## config.mk

```make
export PLATFORM = ihp-sg13g2
export DESIGN_NAME = block_mem_responder
export DESIGN_NICKNAME = d
export VERILOG_FILES = /design/src/rtl/block_mem_responder.sv
export SDC_FILE = /design/constraint.sdc
export NUM_CORES = 2
export LEC_CHECK = 0
export BUFFER_PORTS_ARGS = -buffer_cell sg13g2_buf_2
export CAP_MARGIN = 20
export CELL_PAD_IN_SITES_DETAIL_PLACEMENT = 0
export CELL_PAD_IN_SITES_GLOBAL_PLACEMENT = 2
export CORE_MARGIN = 20
export CORE_UTILIZATION = 44
export DETAILED_ROUTE_END_ITERATION = 10
export PLACE_DENSITY_LB_ADDON = 0.1
export SETUP_SLACK_MARGIN = 0.15
export SYNTH_ARGS = -nofsm -noshare
export SYNTH_HDL_FRONTEND = slang
export SYNTH_SLANG_ARGS = --single-unit
export TNS_END_PERCENT = 1
```

## constraint.sdc

```tcl
create_clock -name clock -period 1.6 [get_ports clock]
set_input_delay 0.48 -clock clock [delete_from_list [all_inputs] [get_ports clock]]
set_output_delay 0.48 -clock clock [all_outputs]
set_load 0.01 [all_outputs]
```

## src/rtl/block_mem_responder.sv

```systemverilog
`default_nettype none
// =============================================================================
// Module   : block_mem_responder
// Desc     : Main-memory responder serving cache line fills and dirty write-backs
//            after a fixed access latency. Optional macro CRIT_WORD_FIRST_EN adds
//            req_word so fills start at the critical word and wrap.
// Revision : 1.0
// =============================================================================
module block_mem_responder #(
   parameter int WORD_W      = 32,
   parameter int DEPTH_WORDS = 64,
   parameter int BLOCK_WORDS = 4,
   parameter int LATENCY     = 3,
   parameter int ADDR_W      = $clog2(DEPTH_WORDS / BLOCK_WORDS),
   parameter int BEAT_W      = (BLOCK_WORDS > 1) ? $clog2(BLOCK_WORDS) : 1
) (
   input  logic              clock,
   input  logic              reset_n,
   input  logic              req_valid,
   output logic              req_ready,
   input  logic              req_write,
   input  logic [ADDR_W-1:0] req_addr,
`ifdef CRIT_WORD_FIRST_EN
   input  logic [BEAT_W-1:0] req_word,
`endif
   input  logic [WORD_W-1:0] wdata,
   input  logic              wdata_valid,
   output logic              wdata_ready,
   output logic [WORD_W-1:0] rdata,
   output logic              rdata_valid,
   output logic              rdata_last,
   output logic              wr_done
);

   localparam int                c_LAT_W     = (LATENCY > 1) ? $clog2(LATENCY) : 1;
   localparam int                c_MEM_AW    = (DEPTH_WORDS > 1) ? $clog2(DEPTH_WORDS) : 1;
   localparam logic [c_LAT_W-1:0] c_LAT_LAST  = c_LAT_W'(LATENCY - 1);
   localparam logic [BEAT_W-1:0]  c_BEAT_LAST = BEAT_W'(BLOCK_WORDS - 1);

   typedef enum logic [2:0] {
      ST_IDLE     = 3'd0,
      ST_RD_WAIT  = 3'd1,
      ST_RD_BURST = 3'd2,
      ST_WR_BURST = 3'd3,
      ST_WR_WAIT  = 3'd4
   } state_t;

   state_t              r_state;
   state_t              w_state_nxt;
   logic [c_LAT_W-1:0]  r_lat;
   logic [c_LAT_W-1:0]  w_lat_nxt;
   logic [BEAT_W-1:0]   r_beat;
   logic [BEAT_W-1:0]   w_beat_nxt;
   logic [ADDR_W-1:0]   r_addr;
   logic [BEAT_W-1:0]   r_start;
   logic [BEAT_W-1:0]   w_start_in;
   logic [BEAT_W-1:0]   w_rd_word;
   logic [c_MEM_AW-1:0] w_rd_idx;
   logic [c_MEM_AW-1:0] w_wr_idx;
   logic                w_accept;
   logic                w_mem_we;
   logic [WORD_W-1:0]   r_mem [DEPTH_WORDS];

`ifdef CRIT_WORD_FIRST_EN
   assign w_start_in = req_word;
`else
   assign w_start_in = '0;
`endif

   assign w_accept  = (r_state == ST_IDLE) && req_valid;
   // Beat-width addition wraps the fill order around the block boundary.
   assign w_rd_word = r_start + r_beat;
   assign w_rd_idx  = c_MEM_AW'(r_addr) * c_MEM_AW'(BLOCK_WORDS) + c_MEM_AW'(w_rd_word);
   assign w_wr_idx  = c_MEM_AW'(r_addr) * c_MEM_AW'(BLOCK_WORDS) + c_MEM_AW'(r_beat);

   always_ff @(posedge clock or negedge reset_n) begin
      if (!reset_n) begin
         r_state <= ST_IDLE;
         r_lat   <= '0;
         r_beat  <= '0;
         r_addr  <= '0;
         r_start <= '0;
      end else begin
         r_state <= w_state_nxt;
         r_lat   <= w_lat_nxt;
         r_beat  <= w_beat_nxt;
         if (w_accept) begin
            r_addr  <= req_addr;
            r_start <= w_start_in;
         end
      end
   end

   // The array is deliberately outside the reset domain so a reset keeps its contents.
   always_ff @(posedge clock) begin
      if (w_mem_we) begin
         r_mem[w_wr_idx] <= wdata;
      end
   end

   always_comb begin
      w_state_nxt = r_state;
      w_lat_nxt   = r_lat;
      w_beat_nxt  = r_beat;
      w_mem_we    = 1'b0;
      req_ready   = 1'b0;
      wdata_ready = 1'b0;
      rdata       = '0;
      rdata_valid = 1'b0;
      rdata_last  = 1'b0;
      wr_done     = 1'b0;
      case (r_state)
         ST_IDLE: begin
            req_ready = 1'b1;
            if (req_valid) begin
               w_beat_nxt  = '0;
               w_lat_nxt   = '0;
               w_state_nxt = req_write ? ST_WR_BURST : ST_RD_WAIT;
            end
         end
         ST_RD_WAIT: begin
            if (r_lat == c_LAT_LAST) begin
               w_lat_nxt   = '0;
               w_state_nxt = ST_RD_BURST;
            end else begin
               w_lat_nxt = r_lat + c_LAT_W'(1);
            end
         end
         ST_RD_BURST: begin
            rdata_valid = 1'b1;
            rdata       = r_mem[w_rd_idx];
            w_beat_nxt  = r_beat + BEAT_W'(1);
            if (r_beat == c_BEAT_LAST) begin
               rdata_last  = 1'b1;
               w_state_nxt = ST_IDLE;
            end
         end
         ST_WR_BURST: begin
            wdata_ready = 1'b1;
            if (wdata_valid) begin
               w_mem_we   = 1'b1;
               w_beat_nxt = r_beat + BEAT_W'(1);
               if (r_beat == c_BEAT_LAST) begin
                  w_lat_nxt   = '0;
                  w_state_nxt = ST_WR_WAIT;
               end
            end
         end
         ST_WR_WAIT: begin
            // wr_done is raised during the final latency cycle, then IDLE follows.
            if (r_lat == c_LAT_LAST) begin
               wr_done     = 1'b1;
               w_lat_nxt   = '0;
               w_state_nxt = ST_IDLE;
            end else begin
               w_lat_nxt = r_lat + c_LAT_W'(1);
            end
         end
         default: begin
            w_state_nxt = ST_IDLE;
         end
      endcase
   end

endmodule
`default_nettype wire
```

==> metrics.md <==
| Metric | Value |
|---|---|
| Routing usage on Metal2 | 30.5% |
| Clock Path Buffers | 4 |
| CP max stage cell | dfrbpq_2 |
| I/O pin count | 78 |
| Synth Instances | 7130 |
| Via count | 68.2k |
| Post-Place Cells | 10.6k |
| Post-DP HPWL | 393000 um |
| Crit-path cells | buf_16, buf_16, buf_16, buf_2, mux2_1, a221oi_1, a221oi_1, o21ai_1, buf_4, and4_2, a21oi_2, buf_2 |
| Worst Skew | 0.0168 ns |
| Vias in the first global route | 72.1k |
| Site Rows | 170 |
| DR iter-0 viols | 3988 |
| RSZ-0062 raised after global routing | yes |
| Most frequent CP cell | buf_16 |
| CP Capture Type | primary output |
| HP Class | in2reg |
| Synth warnings | 1 |
| FF-to-FF Start | r_beat[0] |
| Sequential cell area fraction in the yosys report | 54.6% |
| Post-CTS Hold Fix Bufs | 0 |
| Sink Count | 2059 |
| Max-capacitance violation count | 0 |
| Routing usage on Metal4 | 0.328% |
| WHS | 0.240 ns |
| Leakage power | 13.4 uW |
| Area grow syn2layout | 26.5% |
| Mean Syn Cell Area | 25.9 um^2 |
| Clock root buffer | buf_16 |
| Tap cells | 0 |
| Die extent in x | 688 um |
| DIE AREA | 474000 um^2 |
| Most frequent cells after synthesis | mux2_1, dfrbpq_1, a22oi_1 |
| Cell with the most instances after synthesis | mux2_1 |
| Drt drc | 0 |
| Worst relative slew slack | 83.4% |
| Core footprint | 416000 um^2 |
| Crit Path Class | reg2out |
| Setup crit start kind | register |
| Via density per instance | 6.18 |
| Worst IR Drop VDD | 17.3 mV |
| Number of nets in the layout | 11.1k |
| Antenna violations before repair | 10 |
| Pre-CTS setup slack | -1.18 ns |
| GPL Wtd Cong | 0.482 |
| Clk slew on worst S/H paths | 0.03 ns |
| PortBufs | 77 |
| Final Slew Violations | 0 |
| Max Clk Rate | 363 MHz |
| Design area | 234000 um^2 |
| Setup violators final | 1241 |
| Synth area leaders | dfrbpq_1, mux2_1, buf_16 |
| Global-route wire length before repair | 693000 um |
| Final Cycle Share | 172% |
| Largest delay share family, worst path | compound AO/OA/AOI/OAI gates |
| Area after DPL | 213000 um^2 |
| Total GRT Usage | 13.5% |
| Drt first pass iters | 7 |
| Core Util, Final | 56.2% |
| Flops & latches, synth | 2059 |
| Power density cells | 753 nW/um^2 |
| Failing checks | fanout limit, setup timing |
| Worst setup startpoint | r_addr[0] |
| Cell Area, Synth | 185000 um^2 |
| Fill count | 20.9k |
| Grt peak-use layer | Metal2 |
| Final Critical Period | 2.76 ns |
| Post-route ant nets | 0 |
| Largest net degree at the start of global routing | 17 |
| Non-filler instance count after layout | 11.0k |
| CTS H-tree lvls | 6 |
| CP peak stage delay | 0.22 ns |
| Wire length per cell | 46.2 um |
| Cell taking the most area after synthesis | dfrbpq_1 |
| Least-Margin Pin Slew | 0.417 ns |
| DRT Wirelength | 511000 um |
| Grt Metal3 use | 23.7% |
| Worst Hold Launch | wdata[11] |
| Worst EP required | 1.12 ns |
| Final hold violation count | 0 |
| Clock tree from TritonCTS | built |
| Grt ovf | 0 |
| Die height | 688 um |
| Clock latency on the worst-skew pair | 0.47 ns |
| Max-fanout violation count | 2 |
| WP buf/inv | 6 |
| Worst-path fanout max | 6 |
| Proportion of layout cells with a drive suffix above 1 | 17.0% |
| Arr. time, crit path | 2.28 ns |
| Outcome | complete, but fails checks |
| Setup WS post-layout | -1.16 ns |
| Total CTS buffers | 339 |
| Distinct cells, synth | 38 |
| Starting Density | 44.4% |
| Synth top area share | 54.6% |
| Main synth FF type | dfrbpq_1 |
## placed cells by master (no fill, tap or decap), drive strengths merged
cell / count
a22oi: 321
and2: 46
antennanp: 1
mux4: 154
nand3: 33
dfrbpq: 2059
a21oi: 202
or2: 10
nand2b: 148
xnor2: 1
nand3b: 12
buf: 2731
and4: 30
nor4: 10
a21o: 34
or3: 4
tiehi: 2048
o21ai: 299
nor2: 134
a221oi: 205
nand4: 3
nor3: 29
nor2b: 21
inv: 30
and3: 23
mux2: 2325
nand2: 130
## per-stage QoR
stage          TNS (ns)  total power (uW)
2_1_floorplan    -0.612            108000
3_3_place_gp    -565.52            124000
3_5_place_dp    -614.24            125000
4_1_cts         -254.65            175000
5_1_grt         -331.96            181000
6_report         -89.83            176000
## registers in the layout, summed over array words and instances, names as in the netlist
name / count
r_addr: 4
r_state: 3
r_lat: 2
r_beat: 2
r_mem: 2048
## routing by layer
metal	routed length, um	share of wire (%)
Metal2	252000	49
Metal3	244000	48
Metal4	14300	2.8
Metal5	228	0.045
## worst reg2reg max path, delay by kind of cell (launching register included)
| family | cells | stage delay [ns] |
|---|---|---|
| buffers and inverters | 10 | 0.94 |
| AND/OR/NAND/NOR | 3 | 0.33 |
| flip-flops | 1 | 0.21 |
| multiplexers | 1 | 0.15 |
## path summary, 6_finish.rpt
check	slack, ns	to	depth (start not counted)
setup / recovery	-1.16	rdata[17]	12
hold / removal	0.24	r_mem[3][11]	2
setup reg to reg	-0.16	r_mem[13][29]	14
hold reg to reg	0.31	r_mem[54][31]	1
max in group asynchronous	0.99	r_state[1]	2
min in group asynchronous	0.43	r_state[0]	1
## power breakdown
part	switching, uW	internal, uW
Sequential	2890	81500
Clock	16700	31500
Combinational	20700	22900
## timing repair
item                       4_1_cts  5_1_grt
setup endpoints to repair     2090     2091
pin swaps                      108      114
gates resized for setup        326      179
setup buffers                   45       46
## area by class of cell
class | count | area (um^2) | share of cell area (%)
multi-input cells | 4174 | 65900 | 28.2
flip-flops and latches | 2059 | 101000 | 43.1
clock buffers | 346 | 15700 | 6.71
tie cells | 2048 | 14900 | 6.36
repair buffers | 2385 | 36200 | 15.5
diodes | 1 | 5.44 | 0.00233
inverters | 30 | 192 | 0.0823
## cell families (layout without fill, tap and decap cells)
| group | count (synthesis) | after routing | share of synthesized area [%] |
|---|---|---|---|
| compound gates | 1061 | 1061 | 6.19 |
| xor+xnor | 1 | 1 | 0.00785 |
| mux | 2479 | 2479 | 26.0 |
| buf+inv | 896 | 2761 | 10.0 |
| other cells | 1 | 2049 | 0.00393 |
| flops | 2059 | 2059 | 54.6 |
| simple gates | 633 | 633 | 3.22 |
Note: power is estimated with default switching activity, not from simulation.
